--- src/rtl/onchip_mem_arbiter_if.sv ---
// Requester-side bus bundle for onchip_mem_arbiter.
// The master modport is the requester's view; the slave modport is the arbiter's view.
interface onchip_mem_arbiter_if;
    localparam int unsigned ADDR_W = 12;
    localparam int unsigned DATA_W = 32;
    localparam int unsigned BE_W   = 4;

    logic [ADDR_W-1:0] address;
    logic              read;
    logic              write;
    logic [DATA_W-1:0] writedata;
    logic [BE_W-1:0]   byteenable;
    logic              waitrequest;
    logic [DATA_W-1:0] readdata;
    logic              readdatavalid;

    modport master (
        output address, read, write, writedata, byteenable,
        input  waitrequest, readdata, readdatavalid
    );

    modport slave (
        input  address, read, write, writedata, byteenable,
        output waitrequest, readdata, readdatavalid
    );
endinterface

--- src/rtl/onchip_mem_arbiter.sv ---
// Two-requester arbiter for a single-port on-chip memory with a bounded hold per owner.
// Optional macro ARB_ROUND_ROBIN_EN selects round-robin arbitration; default is fixed priority to m0.
module onchip_mem_arbiter #(
    parameter int unsigned MAX_HOLD = 4
) (
    input  logic                 clk,
    input  logic                 reset_n,
    onchip_mem_arbiter_if.slave  m0,
    onchip_mem_arbiter_if.slave  m1,
    output logic [11:0]          mem_address,
    output logic                 mem_chipselect,
    output logic                 mem_write,
    output logic [31:0]          mem_writedata,
    output logic [3:0]           mem_byteenable,
    output logic                 mem_clken,
    input  logic [31:0]          mem_readdata
);
    localparam int unsigned CNT_W = 4;
    localparam logic [CNT_W-1:0] HOLD_LAST = CNT_W'(MAX_HOLD - 1);

    typedef enum logic [1:0] {
        IDLE = 2'd0,
        OWN0 = 2'd1,
        OWN1 = 2'd2
    } state_e;

    state_e           state_q, state_d;
    logic [CNT_W-1:0] hold_q, hold_d;
    logic             rdv0_q, rdv0_d;
    logic             rdv1_q, rdv1_d;

    logic req0, req1;
    logic own_m1, owned, req_own, acc, release_own, arb_go, arb_m1;
    logic wait0, wait1;

    assign req0 = m0.read | m0.write;
    assign req1 = m1.read | m1.write;

`ifdef ARB_ROUND_ROBIN_EN
    logic last_grant_q, last_grant_d;

    // Contested grants alternate away from the most recent winner.
    assign arb_m1       = (req0 & req1) ? ~last_grant_q : req1;
    assign last_grant_d = arb_go ? arb_m1 : last_grant_q;

    always_ff @(posedge clk or negedge reset_n) begin
        if (!reset_n) begin
            last_grant_q <= 1'b1;
        end else begin
            last_grant_q <= last_grant_d;
        end
    end
`else
    assign arb_m1 = req1 & ~req0;
`endif

    // State, hold counter and read-return tracking.
    always_ff @(posedge clk or negedge reset_n) begin
        if (!reset_n) begin
            state_q <= IDLE;
            hold_q  <= '0;
            rdv0_q  <= 1'b0;
            rdv1_q  <= 1'b0;
        end else begin
            state_q <= state_d;
            hold_q  <= hold_d;
            rdv0_q  <= rdv0_d;
            rdv1_q  <= rdv1_d;
        end
    end

    // Ownership view shared by both owned states.
    always_comb begin
        owned       = 1'b0;
        own_m1      = 1'b0;
        req_own     = 1'b0;
        acc         = 1'b0;
        release_own = 1'b0;
        arb_go      = 1'b0;
        if (state_q == OWN0 || state_q == OWN1) begin
            owned       = 1'b1;
            own_m1      = (state_q == OWN1);
            req_own     = own_m1 ? req1 : req0;
            acc         = req_own;
            release_own = ~req_own | (hold_q == HOLD_LAST);
        end
        arb_go = ((state_q == IDLE) | release_own) & (req0 | req1);
    end

    // Next state, hold counter and combinational bus outputs.
    always_comb begin
        state_d        = state_q;
        hold_d         = hold_q;
        rdv0_d         = 1'b0;
        rdv1_d         = 1'b0;
        wait0          = 1'b1;
        wait1          = 1'b1;
        mem_chipselect = 1'b0;
        mem_write      = 1'b0;
        mem_address    = '0;
        mem_writedata  = '0;
        mem_byteenable = '0;

        case (state_q)
            IDLE: begin
                if (arb_go) begin
                    state_d = arb_m1 ? OWN1 : OWN0;
                    hold_d  = '0;
                end
            end
            OWN0, OWN1: begin
                if (own_m1) begin
                    wait1 = ~req1;
                end else begin
                    wait0 = ~req0;
                end
                if (acc) begin
                    mem_chipselect = 1'b1;
                    mem_write      = own_m1 ? m1.write      : m0.write;
                    mem_address    = own_m1 ? m1.address    : m0.address;
                    mem_writedata  = own_m1 ? m1.writedata  : m0.writedata;
                    mem_byteenable = own_m1 ? m1.byteenable : m0.byteenable;
                    // Read with write also high is a write: no data is returned.
                    rdv0_d = ~own_m1 & m0.read & ~m0.write;
                    rdv1_d =  own_m1 & m1.read & ~m1.write;
                end
                if (arb_go) begin
                    state_d = arb_m1 ? OWN1 : OWN0;
                    hold_d  = '0;
                end else if (release_own) begin
                    state_d = IDLE;
                    hold_d  = '0;
                end else if (acc) begin
                    hold_d = hold_q + CNT_W'(1);
                end
            end
            default: begin
                state_d = IDLE;
                hold_d  = '0;
            end
        endcase
    end

    assign m0.waitrequest   = wait0;
    assign m1.waitrequest   = wait1;
    assign m0.readdata      = mem_readdata;
    assign m1.readdata      = mem_readdata;
    assign m0.readdatavalid = rdv0_q;
    assign m1.readdatavalid = rdv1_q;
    assign mem_clken        = reset_n;

    logic unused_owned;
    assign unused_owned = owned;
endmodule

--- src/flat_wrapper.sv ---
// flat-port wrapper written by rule: the top's interface ports become plain ports
module onchip_mem_arbiter_flat 
#(
    parameter int unsigned MAX_HOLD = 4
)
  (clk, reset_n, mem_address, mem_chipselect, mem_write, mem_writedata, mem_byteenable, mem_clken, mem_readdata, m0_address, m0_read, m0_write, m0_writedata, m0_byteenable, m0_waitrequest, m0_readdata, m0_readdatavalid, m1_address, m1_read, m1_write, m1_writedata, m1_byteenable, m1_waitrequest, m1_readdata, m1_readdatavalid);
  onchip_mem_arbiter_if m0_i ();
  onchip_mem_arbiter_if m1_i ();
  input  logic clk;
  input  logic reset_n;
  output logic [11:0] mem_address;
  output logic mem_chipselect;
  output logic mem_write;
  output logic [31:0] mem_writedata;
  output logic [3:0] mem_byteenable;
  output logic mem_clken;
  input  logic [31:0] mem_readdata;
  input wire logic [$bits(m0_i.address)-1:0] m0_address;
  input wire logic [$bits(m0_i.read)-1:0] m0_read;
  input wire logic [$bits(m0_i.write)-1:0] m0_write;
  input wire logic [$bits(m0_i.writedata)-1:0] m0_writedata;
  input wire logic [$bits(m0_i.byteenable)-1:0] m0_byteenable;
  output wire logic [$bits(m0_i.waitrequest)-1:0] m0_waitrequest;
  output wire logic [$bits(m0_i.readdata)-1:0] m0_readdata;
  output wire logic [$bits(m0_i.readdatavalid)-1:0] m0_readdatavalid;
  input wire logic [$bits(m1_i.address)-1:0] m1_address;
  input wire logic [$bits(m1_i.read)-1:0] m1_read;
  input wire logic [$bits(m1_i.write)-1:0] m1_write;
  input wire logic [$bits(m1_i.writedata)-1:0] m1_writedata;
  input wire logic [$bits(m1_i.byteenable)-1:0] m1_byteenable;
  output wire logic [$bits(m1_i.waitrequest)-1:0] m1_waitrequest;
  output wire logic [$bits(m1_i.readdata)-1:0] m1_readdata;
  output wire logic [$bits(m1_i.readdatavalid)-1:0] m1_readdatavalid;
  assign m0_i.address = m0_address;
  assign m0_i.read = m0_read;
  assign m0_i.write = m0_write;
  assign m0_i.writedata = m0_writedata;
  assign m0_i.byteenable = m0_byteenable;
  assign m0_waitrequest = m0_i.waitrequest;
  assign m0_readdata = m0_i.readdata;
  assign m0_readdatavalid = m0_i.readdatavalid;
  assign m1_i.address = m1_address;
  assign m1_i.read = m1_read;
  assign m1_i.write = m1_write;
  assign m1_i.writedata = m1_writedata;
  assign m1_i.byteenable = m1_byteenable;
  assign m1_waitrequest = m1_i.waitrequest;
  assign m1_readdata = m1_i.readdata;
  assign m1_readdatavalid = m1_i.readdatavalid;
  onchip_mem_arbiter #(.MAX_HOLD(MAX_HOLD)) u_core (.clk(clk), .reset_n(reset_n), .m0(m0_i), .m1(m1_i), .mem_address(mem_address), .mem_chipselect(mem_chipselect), .mem_write(mem_write), .mem_writedata(mem_writedata), .mem_byteenable(mem_byteenable), .mem_clken(mem_clken), .mem_readdata(mem_readdata));
endmodule
--- config.mk ---
export PLATFORM = ihp-sg13g2
export DESIGN_NAME = onchip_mem_arbiter_flat
export DESIGN_NICKNAME = d
export VERILOG_FILES = /design/src/rtl/onchip_mem_arbiter_if.sv /design/src/rtl/onchip_mem_arbiter.sv /design/src/flat_wrapper.sv
export SDC_FILE = /design/constraint.sdc
export NUM_CORES = 1
export LEC_CHECK = 0
export BUFFER_PORTS_ARGS = -buffer_cell sg13g2_buf_2
export CAP_MARGIN = 20
export CELL_PAD_IN_SITES_DETAIL_PLACEMENT = 0
export CELL_PAD_IN_SITES_GLOBAL_PLACEMENT = 2
export CORE_MARGIN = 20
export CORE_UTILIZATION = 14
export CTS_BUF_LIST = sg13g2_buf_4
export DETAILED_ROUTE_END_ITERATION = 12
export GPL_TIMING_DRIVEN = 0
export PLACE_DENSITY = 0.94
export SYNTH_ARGS = -nofsm -noshare
export SYNTH_HDL_FRONTEND = slang
export SYNTH_SLANG_ARGS = --single-unit
--- constraint.sdc ---
create_clock -name clk -period 2.79 [get_ports clk]
set_input_delay 0.1395 -clock clk [delete_from_list [all_inputs] [get_ports clk]]
set_output_delay 0.1395 -clock clk [all_outputs]
set_load 0.05 [all_outputs]
After elaboration in Yosys (flattened, before gate mapping)
Cells that the tools add are included.
{"block": "totals", "ff_bits": 8, "out_inout_bits": 119, "elab_cells": 69}
{"block": "classes", "bitwise": 17, "reduce_logical": 5, "add_sub_neg": 1, "mux": 36, "n_eq_ne": 6}
{"operator": "2-to-1 mux 32 bit", "count": 3}
{"operator": "2-to-1 mux 12 bit", "count": 3}
{"operator": "2-to-1 mux 4 bit", "count": 7}
{"operator": "2-to-1 mux 1 bit", "count": 17}
{"operator": "2-to-1 mux 2 bit", "count": 4}
{"operator": "one-hot mux 4 bit (2 select lines)", "count": 1}
{"operator": "AND 1 bit", "count": 6}
{"operator": "inverter 1 bit", "count": 6}
{"operator": "bitwise OR 1 bit", "count": 5}
{"operator": "adder 4 x 1 -> 4 bit (second input constant)", "count": 1}
{"operator": "== test 4 x 2 -> 1 bit (second input constant)", "count": 1}
{"operator": "!= test 4 x 1 -> 1 bit (second input constant)", "count": 1}
{"operator": "one-hot mux 2 bit (2 select lines)", "count": 1}
{"operator": "AND reduction 2 bit", "count": 2}
{"operator": "!= test 3 x 1 -> 1 bit (second input constant)", "count": 1}
{"operator": "== test 2 x 1 -> 1 bit (second input constant)", "count": 1}
{"operator": "== test 2 bit (second input constant)", "count": 1}
{"operator": "zero test 2 bit", "count": 1}
{"operator": "!= test 2 x 1 -> 1 bit (second input constant)", "count": 1}
{"operator": "OR reduction 2 bit", "count": 1}
{"operator": "logical OR 1 bit", "count": 1}

Depth between registers and ports, before layout
Gate-level depths: netlist (run 1).
{"block": "depth", "ltp_word": 9, "ltp_mapped": 6, "depth_no_buf": 4}

Least setup slack after synthesis (run 1)
Ideal clock, no wire load.
{"block": "synth_timing", "kind": "reg-to-output", "from": "register u_core.state_q[1]", "to": "output port mem_address[11]", "t_arrival_ns": 1.018, "setup_slack_ns": 1.633, "t_required_ns": 2.651, "path_stages_with_launch": 7, "path_cell_list": "dfrbpq_1 > nor2b_1 > buf_2 > a22oi_1 > buf_4 > buf_8 > a21oi_1"}
{"block": "synth_between", "elab_chain_len": 6, "word_cells_on_any_way": 10}
{"element": "start: declaration", "line_no": "onchip_mem_arbiter.sv:27", "rtl": "state_e state_q, state_d;"}
{"element": "start signal: assignment", "line_no": "onchip_mem_arbiter.sv:65", "rtl": "state_q <= state_d;"}
{"element": "== test 2 x 1 -> 1 bit or == test 2 bit (tied branches)", "line_no": "onchip_mem_arbiter.sv:80, onchip_mem_arbiter.sv:104, onchip_mem_arbiter.sv:82"}
{"element": "logical OR 1 bit", "line_no": "onchip_mem_arbiter.sv:80", "rtl": "if (state_q == OWN0 || state_q == OWN1) begin"}
{"element": "2-to-1 mux 1 bit", "line_no": "onchip_mem_arbiter.sv:80"}
{"element": "2-to-1 mux 12 bit", "line_no": "onchip_mem_arbiter.sv:120", "rtl": "mem_address = own_m1 ? m1.address : m0.address;"}
{"element": "2-to-1 mux 12 bit", "line_no": "onchip_mem_arbiter.sv:117", "rtl": "if (acc) begin"}
{"element": "2-to-1 mux 12 bit *", "line_no": "onchip_mem_arbiter.sv:104", "rtl": "case (state_q)"}
{"element": "end: declaration", "line_no": "flat_wrapper.sv:11", "rtl": "output logic [11:0] mem_address;"}
Mark *: on every way between the ends. The rest lies on a longest branch, timed or not.

Final worst setup path (run 1)
{"block": "layout_timing", "from": "register u_core.state_q[1]", "to": "output port mem_writedata[21]"}
{"block": "layout_between", "elab_chain_len": 6, "word_cells_on_any_way": 10}
{"element": "== test 2 x 1 -> 1 bit or == test 2 bit (tied branches)", "line_no": "onchip_mem_arbiter.sv:80, onchip_mem_arbiter.sv:104, onchip_mem_arbiter.sv:82"}
{"element": "logical OR 1 bit", "line_no": "onchip_mem_arbiter.sv:80"}
{"element": "2-to-1 mux 1 bit", "line_no": "onchip_mem_arbiter.sv:80"}
{"element": "2-to-1 mux 32 bit", "line_no": "onchip_mem_arbiter.sv:121", "rtl": "mem_writedata = own_m1 ? m1.writedata : m0.writedata;"}
{"element": "2-to-1 mux 32 bit", "line_no": "onchip_mem_arbiter.sv:117"}
{"element": "2-to-1 mux 32 bit *", "line_no": "onchip_mem_arbiter.sv:104"}
{"element": "end: declaration", "line_no": "flat_wrapper.sv:14", "rtl": "output logic [31:0] mem_writedata;"}
Marked as above.

==> impl_metrics.toml, run 1 <==
[flow_run]
drv_cap = 0

[synth]
avgSynthCellArea_um2 = 9.42
synth_nets = 409
synth_common_cells = "nand2_1, buf_1, a21oi_1, dfrbpq_1"
synth_largest_area_cell = "nand2_1"
ys_ff_latch = 8
synth_area_um2 = 2590
yosysTopAreaCellShare_pct = 29.1
ys_types = 22
yosysMostFrequentCell = "nand2_1"
ys_seq_area_share_pct = 15.1
synth_area_leaders = "nand2_1, buf_1, a21oi_1"
ys.flop_type = "dfrbpq_1"
syn-instance-count = 275
yosysWarnings = 1

[finish]
diodes = 0
multi_input_area_um2 = 1470
final_cells = 514
fin_nets = 650
fill_cells = 1315
regArea_um2 = 392
area_delta_synth_final_pct = 83.2
drive_above_1_share_pct = 45.5
utilization_pct = 26.4

[global_route]
metal4_usage_pct = 0
grt_max_degree = 9
grt_pass1_wl_um = 18600
grt_use_total_pct = 5.46
grt_pass1_vias = 2285
grt_use_metal3_pct = 8.83
antenna_found_initial = 0
use_metal2_pct = 13.6
overflow = 0
busiest_layer = "Metal2"

[detailed_routing]
ant_nets = 0
wire_per_inst_um = 26.8
dr.first_iter.drc_count = 69
num_vias = 2288
drcViolationCount = 0
via_per_inst = 4.45
firstDrtPassIters = 4
routed_wirelength_um = 13800

[critical_path]
arrival_ps = 1420
r2r_slack_ps = 1580
cp_max_fo = 8
ff2ff_path_depth = 7
end_kind = "output pin"
timing.rr.start = "u_core.state_q[1]"
worstPathRequired_ps = 2650
crit_path_start_kind = "flop"
timing.rr.end = "u_core.hold_q[0]"
critPathKind = "flop to output pin"

[sta]
tns_ps = 0
setup-violations-final = 0
skew_ps = 0.224
min_period_ps = 1560
drv_fanout = 0
hold_viol = 0
finalCritPeriodShare_pct = 55.8
fmax_mhz = 642
maxSlewHeadroom_pct = 91.6
tightest_slew_ps = 212
report.final.slew_viol_count = 0
rsz0062_at_grt = "false"
postLayoutSetupSlackWorst_ps = 1230

[floorplanning]
start_util_pct = 14.4
dieArea_um2 = 31000
fp-row-count = 35
taps = 0
ios = 253
fp.dieH_um = 176
die_w_um = 176
coreArea_um2 = 18000

[place]
place.gp.congestion = 0.623
dp_hpwl_um = 12600
post-place-ws_ps = 1390
io_buffers = 220
dp.cells = 511

[power_and_ir_drop]
p_total_mw = 1.25
ir_drop_v = 0.00493
powerDensity_nw_per_um2 = 264
leakage_nw = 848

[clock_network]
htreeDepth = 1
cts.sinks = 8
tritoncts = "done"
clockBufferDepth = 2
cts_buffers = 3
cts-resized-gates = 0
clock_latency_ps = 160
cts.clk_slew.worst_paths_ps = 30
postCtsHoldBufs = 0
cts_root_buf = "buf_4"
cts_setup_buffers = 0

[hold_path]
holdCritStartpoint = "m1_write"
hold_path.class = "input port to flop"
worstHoldEndpoint = "u_core.m1.readdatavalid"
min_path_cells = 2

[status]
status = "finished clean"
## cell type report
class | count | area share (%)
plain buffers | 83 | 14.8
clock buffers | 3 | 0.917
inverters | 5 | 0.573
multi-input cells | 179 | 30.9
flip-flops and latches | 8 | 8.26
repair buffers | 236 | 44.5
## flip-flops by register name, indices dropped and copies added, names as in the netlist
name,count
u_core.hold_q,4
u_core.m0.readdatavalid,1
u_core.m1.readdatavalid,1
u_core.state_q,2
## worst max path at each step
stage,start,to,cells after the start
after global routing,u_core.state_q[1],mem_writedata[21],8
after detailed placement,u_core.state_q[1],mem_writedata[21],8
after floorplan,u_core.state_q[1],mem_address[11],6
after global placement,u_core.state_q[1],mem_writedata[3],7
after CTS,u_core.state_q[1],mem_writedata[21],8
final,u_core.state_q[1],mem_writedata[21],8
## critical path, cell delays in order, from the launching register on
cell      delay, ps
dfrbpq_1        240
nor2b_1         120
buf_2           130
a22oi_1          90
buf_4           150
buf_8            90
buf_1           150
a21oi_1         110
buf_2           170
## metal layers
| layer | wire length (um) | vias up | share of wire (%) |
|---|---|---|---|
| Metal5 | 0 | - | 0 |
| Metal4 | 84 | 0 | 0.61 |
| Metal3 | 6170 | 12 | 45 |
| Metal2 | 7530 | 978 | 55 |
| Metal1 | - | 1298 | - |
## through the flow
| step | hold slack [ps] | cell area, um^2 |
|---|---|---|
| CTS | 110 | 4750 |
| global placement | 275 | 4590 |
| detailed placement | 289 | 4700 |
| global route | 111 | 4750 |
| finish | 113 | 4750 |
| floorplan | 198 | 2590 |
## report_power, final
| group | internal, mW | total [mW] | switching, mW |
|---|---|---|---|
| Clock | 0.0392 | 0.0640 | 0.0240 |
| Sequential | 0.184 | 0.202 | 0.0180 |
| Combinational | 0.318 | 0.987 | 0.668 |
## logic make-up (layout without fill, tap and decap cells)
family / Yosys count / count (layout) / synth area share (%)
xor gates and xnor gates: 1 / 1 / 0.560
buffers and inverters: 88 / 327 / 28.2
AOI/OAI and AO/OA: 58 / 58 / 20.7
DFF: 8 / 8 / 15.1
and+or+nand+nor: 120 / 120 / 35.4
## placed cells by master, fill, tap and decap left out, drive strengths merged, types with 3 or more instances in the layout
cell type and n:
a21oi 51, buf 322, dfrbpq 8, inv 5, nand2 104, nand2b 3, nor2b 3, o21ai 3
Note: power is estimated with default switching activity, not from simulation.
==> run 2: changes to the inputs <==
--- a/config.mk
+++ b/config.mk
@@ -10,11 +10,11 @@
 export CELL_PAD_IN_SITES_DETAIL_PLACEMENT = 0
 export CELL_PAD_IN_SITES_GLOBAL_PLACEMENT = 2
 export CORE_MARGIN = 20
-export CORE_UTILIZATION = 14
+export CORE_UTILIZATION = 12
 export CTS_BUF_LIST = sg13g2_buf_4
 export DETAILED_ROUTE_END_ITERATION = 12
 export GPL_TIMING_DRIVEN = 0
-export PLACE_DENSITY = 0.94
+export PLACE_DENSITY = 0.87
 export SYNTH_ARGS = -nofsm -noshare
 export SYNTH_HDL_FRONTEND = slang
 export SYNTH_SLANG_ARGS = --single-unit
==> constraint.sdc (replaced) <==
create_clock -name clk -period 1.3 [get_ports clk]
set_input_delay 0.065 -clock clk [delete_from_list [all_inputs] [get_ports clk]]
set_output_delay 0.065 -clock clk [all_outputs]
set_load 0.05 [all_outputs]
==> impl_metrics.toml, run 2 (synthesis results as in run 1) <==
[status]
status = "finished clean"

[floorplanning]
taps = 0
start_util_pct = 12.3
ios = 253
die_w_um = 187
fp-row-count = 38
fp.dieH_um = 187
coreArea_um2 = 21000
dieArea_um2 = 34900

[sta]
fmax_mhz = 821
maxSlewHeadroom_pct = 91.3
hold_viol = 0
skew_ps = 0.310
tightest_slew_ps = 219
setup-violations-final = 0
report.final.slew_viol_count = 0
drv_fanout = 0
tns_ps = 0
finalCritPeriodShare_pct = 93.7
min_period_ps = 1220
whs_ps = 37.2
postLayoutSetupSlackWorst_ps = 81.4

[critical_path]
timing.rr.start = "u_core.state_q[1]"
end_kind = "output pin"
cp_max_fo = 8
arrival_ps = 1150
crit_path_start_kind = "flop"
crit_start = "u_core.state_q[1]"
worstPathRequired_ps = 1240
critPathKind = "flop to output pin"

[detailed_routing]
via_per_inst = 4.71
wire_per_inst_um = 29.2
dr.first_iter.drc_count = 120
num_vias = 2440
firstDrtPassIters = 4
routed_wirelength_um = 15100
drcViolationCount = 0
ant_nets = 0

[clock_network]
cts.clk_slew.worst_paths_ps = 30
clockBufferDepth = 2
postCtsHoldBufs = 0
cts_buffers = 3
tritoncts = "done"
htreeDepth = 1
clock_latency_ps = 160
cts_root_buf = "buf_4"
cts.sinks = 8

[global_route]
grt_pass1_vias = 2465
overflow = 0
grt_max_degree = 9
grt_use_total_pct = 5.26
antenna_found_initial = 0
grt_pass1_wl_um = 20200

[flow_run]
drv_cap = 0

[hold_path]
hold_path.class = "input port to flop"
holdCritStartpoint = "m1_write"

[place]
detailed_place.area_um2 = 4700
place.gp.congestion = 0.579
dp_hpwl_um = 13100
post-place-ws_ps = -87.9
io_buffers = 220
dp.cells = 511

[finish]
diodes = 0
final_common_cell = "buf_2"
final_cell_mix = "buf_2, nand2_1, buf_1"
fin_nets = 654
largest_reg_flops = 4
drive_above_1_share_pct = 56.2
fin_area_um2 = 5700
utilization_pct = 27.1
area_delta_synth_final_pct = 120
final_cells = 518
reg_top3 = "u_core.hold_q: 4 flops, u_core.state_q: 2 flops"
largest-register = "u_core.hold_q"

[power_and_ir_drop]
p_total_mw = 3.44
leakage_nw = 1010
ir_drop_v = 0.00542
powerDensity_nw_per_um2 = 604
run 2: changes by cell type in the layout (fill, tap and decap cells not counted), sizes merged:
cell  previous run  this run
buf            322       326
run 2: report_power, final:
part	internal [mW]	total, mW	switching (mW)
Clock	0.0842	0.138	0.0529
Sequential	0.399	0.433	0.0334
Combinational	1.24	2.87	1.64
Total	1.72	3.44	1.72
run 2: repair_timing:
action / 4_1_cts / 5_1_grt
setup endpoints to repair: 50 / 46
resized for setup: 124 / 25
setup buffers: 0 / 4
pin swaps: 0 / 1
run 2: worst max-delay path: stages, from the launching register on:
cell and delay [ps]:
dfrbpq_2 190, nor2b_2 110, buf_8 90, buf_1 90
buf_1 180, nand2_1 110, a21oi_2 100, buf_8 110
run 2: final cells by class:
type | count | area [um^2]
sequential | 8 | 396
inverter | 5 | 27.2
timing repair buffer | 240 | 2810
fill | 1494 | 15300
buffer | 83 | 733
clock buffer | 3 | 43.5
multi-input combinational | 179 | 1690
run 2: per-layer routing:
| metal | global-route usage (%) | wire [um] | up-vias |
|---|---|---|---|
| Metal2 | 13.9 | 8490 | 1102 |
| Metal3 | 7.85 | 6380 | 35 |
| Metal5 | 0 | 0 | - |
| Metal4 | 0 | 237 | 0 |
| Metal1 | - | - | 1303 |
run 2: path summary, 6_finish.rpt:
kind / endpoint / slack, ps / depth (start not counted)
min in group asynchronous: u_core.state_q[1] / 80 / 1
setup reg to reg: u_core.hold_q[0] / 290 / 7
hold reg to reg: u_core.hold_q[3] / 330 / 2
hold / removal: u_core.m1.readdatavalid / 40 / 2
setup / recovery: mem_writedata[1] / 80 / 7
max in group asynchronous: u_core.hold_q[2] / 940 / 2
==> run 3: changes to the inputs <==
--- a/config.mk
+++ b/config.mk
@@ -10,11 +10,11 @@
 export CELL_PAD_IN_SITES_DETAIL_PLACEMENT = 0
 export CELL_PAD_IN_SITES_GLOBAL_PLACEMENT = 2
 export CORE_MARGIN = 20
-export CORE_UTILIZATION = 12
+export CORE_UTILIZATION = 13
 export CTS_BUF_LIST = sg13g2_buf_4
 export DETAILED_ROUTE_END_ITERATION = 12
 export GPL_TIMING_DRIVEN = 0
-export PLACE_DENSITY = 0.87
+export PLACE_DENSITY = 0.89
 export SYNTH_ARGS = -nofsm -noshare
 export SYNTH_HDL_FRONTEND = slang
 export SYNTH_SLANG_ARGS = --single-unit
==> constraint.sdc (replaced) <==
create_clock -name clk -period 1.2 [get_ports clk]
set_input_delay 0.06 -clock clk [delete_from_list [all_inputs] [get_ports clk]]
set_output_delay 0.06 -clock clk [all_outputs]
set_load 0.05 [all_outputs]
==> impl_metrics.toml, run 3 (synthesis results as in run 1) <==
[hold_path]
hold_path.class = "input port to flop"

[floorplanning]
ios = 253
dieArea_um2 = 32800
start_util_pct = 13.5
fp-row-count = 36
coreArea_um2 = 19100
die_w_um = 181
taps = 0
fp.dieH_um = 181

[clock_network]
cts.sinks = 8
tritoncts = "done"
htreeDepth = 1
cts_root_buf = "buf_4"
postCtsHoldBufs = 0
cts_buffers = 3
clock_latency_ps = 160
cts.clk_slew.worst_paths_ps = 30
clockBufferDepth = 2

[power_and_ir_drop]
power.switching_mw = 1.90
clockPowerShare_pct = 3.7
power_frac_comb_pct = 84.5
p_total_mw = 3.97
leakage_nw = 880
powerDensity_nw_per_um2 = 667
internal-power_mw = 2.07
switching_share_pct = 47.9
ir_drop_v = 0.00748
seqPwrFrac_pct = 11.8

[sta]
tightest_slew_ps = 210
finalCritPeriodShare_pct = 98.7
setup-violations-final = 0
report.final.slew_viol_count = 0
hold_viol = 0
maxSlewHeadroom_pct = 91.6
skew_ps = 2.04
fmax_mhz = 844
rsz0062_at_grt = "true"
drv_fanout = 0
tns_ps = 0
min_period_ps = 1180

[global_route]
grt_use_total_pct = 5.67
grt_pass1_vias = 2467
grt_pass1_wl_um = 20700
antenna_found_initial = 0
overflow = 0
grt_max_degree = 9

[flow_run]
drv_cap = 0

[critical_path]
arrival_ps = 1120
cp_max_fo = 8
end_kind = "output pin"
critPathKind = "flop to output pin"
worstPathRequired_ps = 1140
crit_path_start_kind = "flop"

[finish]
fin_nets = 655
regArea_um2 = 396
drive_above_1_share_pct = 57.4
final_cell_mix = "buf_2, nand2_1, buf_1"
area_delta_synth_final_pct = 130
multi_input_area_um2 = 1710
fill_cells = 1333
diodes = 0
reg_top3 = "u_core.hold_q: 4 flops, u_core.state_q: 2 flops"
final_common_cell = "buf_2"
largest_reg_flops = 4
largest-register = "u_core.hold_q"

[detailed_routing]
num_vias = 2420
routed_wirelength_um = 14900
ant_nets = 0
dr.first_iter.drc_count = 111
wire_per_inst_um = 28.7
drcViolationCount = 0
firstDrtPassIters = 4
via_per_inst = 4.66

[place]
place.gp.congestion = 0.632
dp_hpwl_um = 12800
io_buffers = 220

[status]
status = "finished clean"
## run 3: changes by cell type in the layout (fill, tap and decap cells not counted), sizes merged
cell / previous run / this run
buf: 326 / 327
## run 3: stage by stage
step                      instance area (um^2)  worst slack [ps]  instances  hold WS, ps  util (%)
after floorplan                           2590               122        275          118         -
after CTS                                 5690              5.56        518         27.0      29.7
after global placement                    4590              79.7        495          200      24.0
final                                     5960              15.0        519         29.9      31.1
after global routing                      5960             -55.1        519         27.0      31.1
after detailed placement                  4700              -131        511          200      24.6
## run 3: final timing paths
kind                                   startpoint                       to  slack [ps]  cells after the start
min in group asynchronous                 reset_n        u_core.state_q[1]          60                      1
worst min-delay path                     m1_write  u_core.m1.readdatavalid          30                      2
worst max-delay path            u_core.state_q[1]         mem_writedata[1]          20                      8
worst max register to register  u_core.state_q[1]         u_core.hold_q[0]         220                      7
worst min register to register   u_core.hold_q[3]         u_core.hold_q[3]         330                      2
max in group asynchronous                 reset_n         u_core.hold_q[0]         870                      2
## run 3: area by class of cell
| type | count | area share (%) |
|---|---|---|
| clock buffer | 3 | 0.731 |
| sequential | 8 | 6.64 |
| timing repair buffer | 242 | 51.0 |
| multi-input combinational | 179 | 28.7 |
| buffer | 82 | 12.5 |
| inverter | 5 | 0.457 |
## run 3: what timing repair did
action                                  CTS  global route
resized for setup                       149            31
endpoints found under the setup margin   51            49
setup buffers                             5             1
## run 3: power by group through the flow
| stage | sequential (mW) | combinational, mW | clock, mW |
|---|---|---|---|
| after floorplan | 0.472 | 1.55 | 0 |
| after global placement | 0.469 | 2.25 | 0 |
| after detailed placement | 0.475 | 2.32 | 0 |
| after CTS | 0.471 | 3.11 | 0.151 |
| after global routing | 0.478 | 3.52 | 0.164 |
| final | 0.470 | 3.36 | 0.147 |
## run 3: layer usage
| metal | GRT usage, % | vias up | routed length, um |
|---|---|---|---|
| Metal2 | 14.4 | 1081 | 8140 |
| Metal3 | 8.93 | 33 | 6560 |
| Metal1 | - | 1306 | - |
| Metal5 | 0 | - | 0 |
| Metal4 | 0 | 0 | 173 |
## run 3: critical path: stages (launching register included)
cell and delay, ps:
dfrbpq_2 190, nor2b_2 110, buf_8 90, a22oi_1 90, buf_8 120, buf_8 80, buf_8 80, a21oi_2 90
buf_8 110
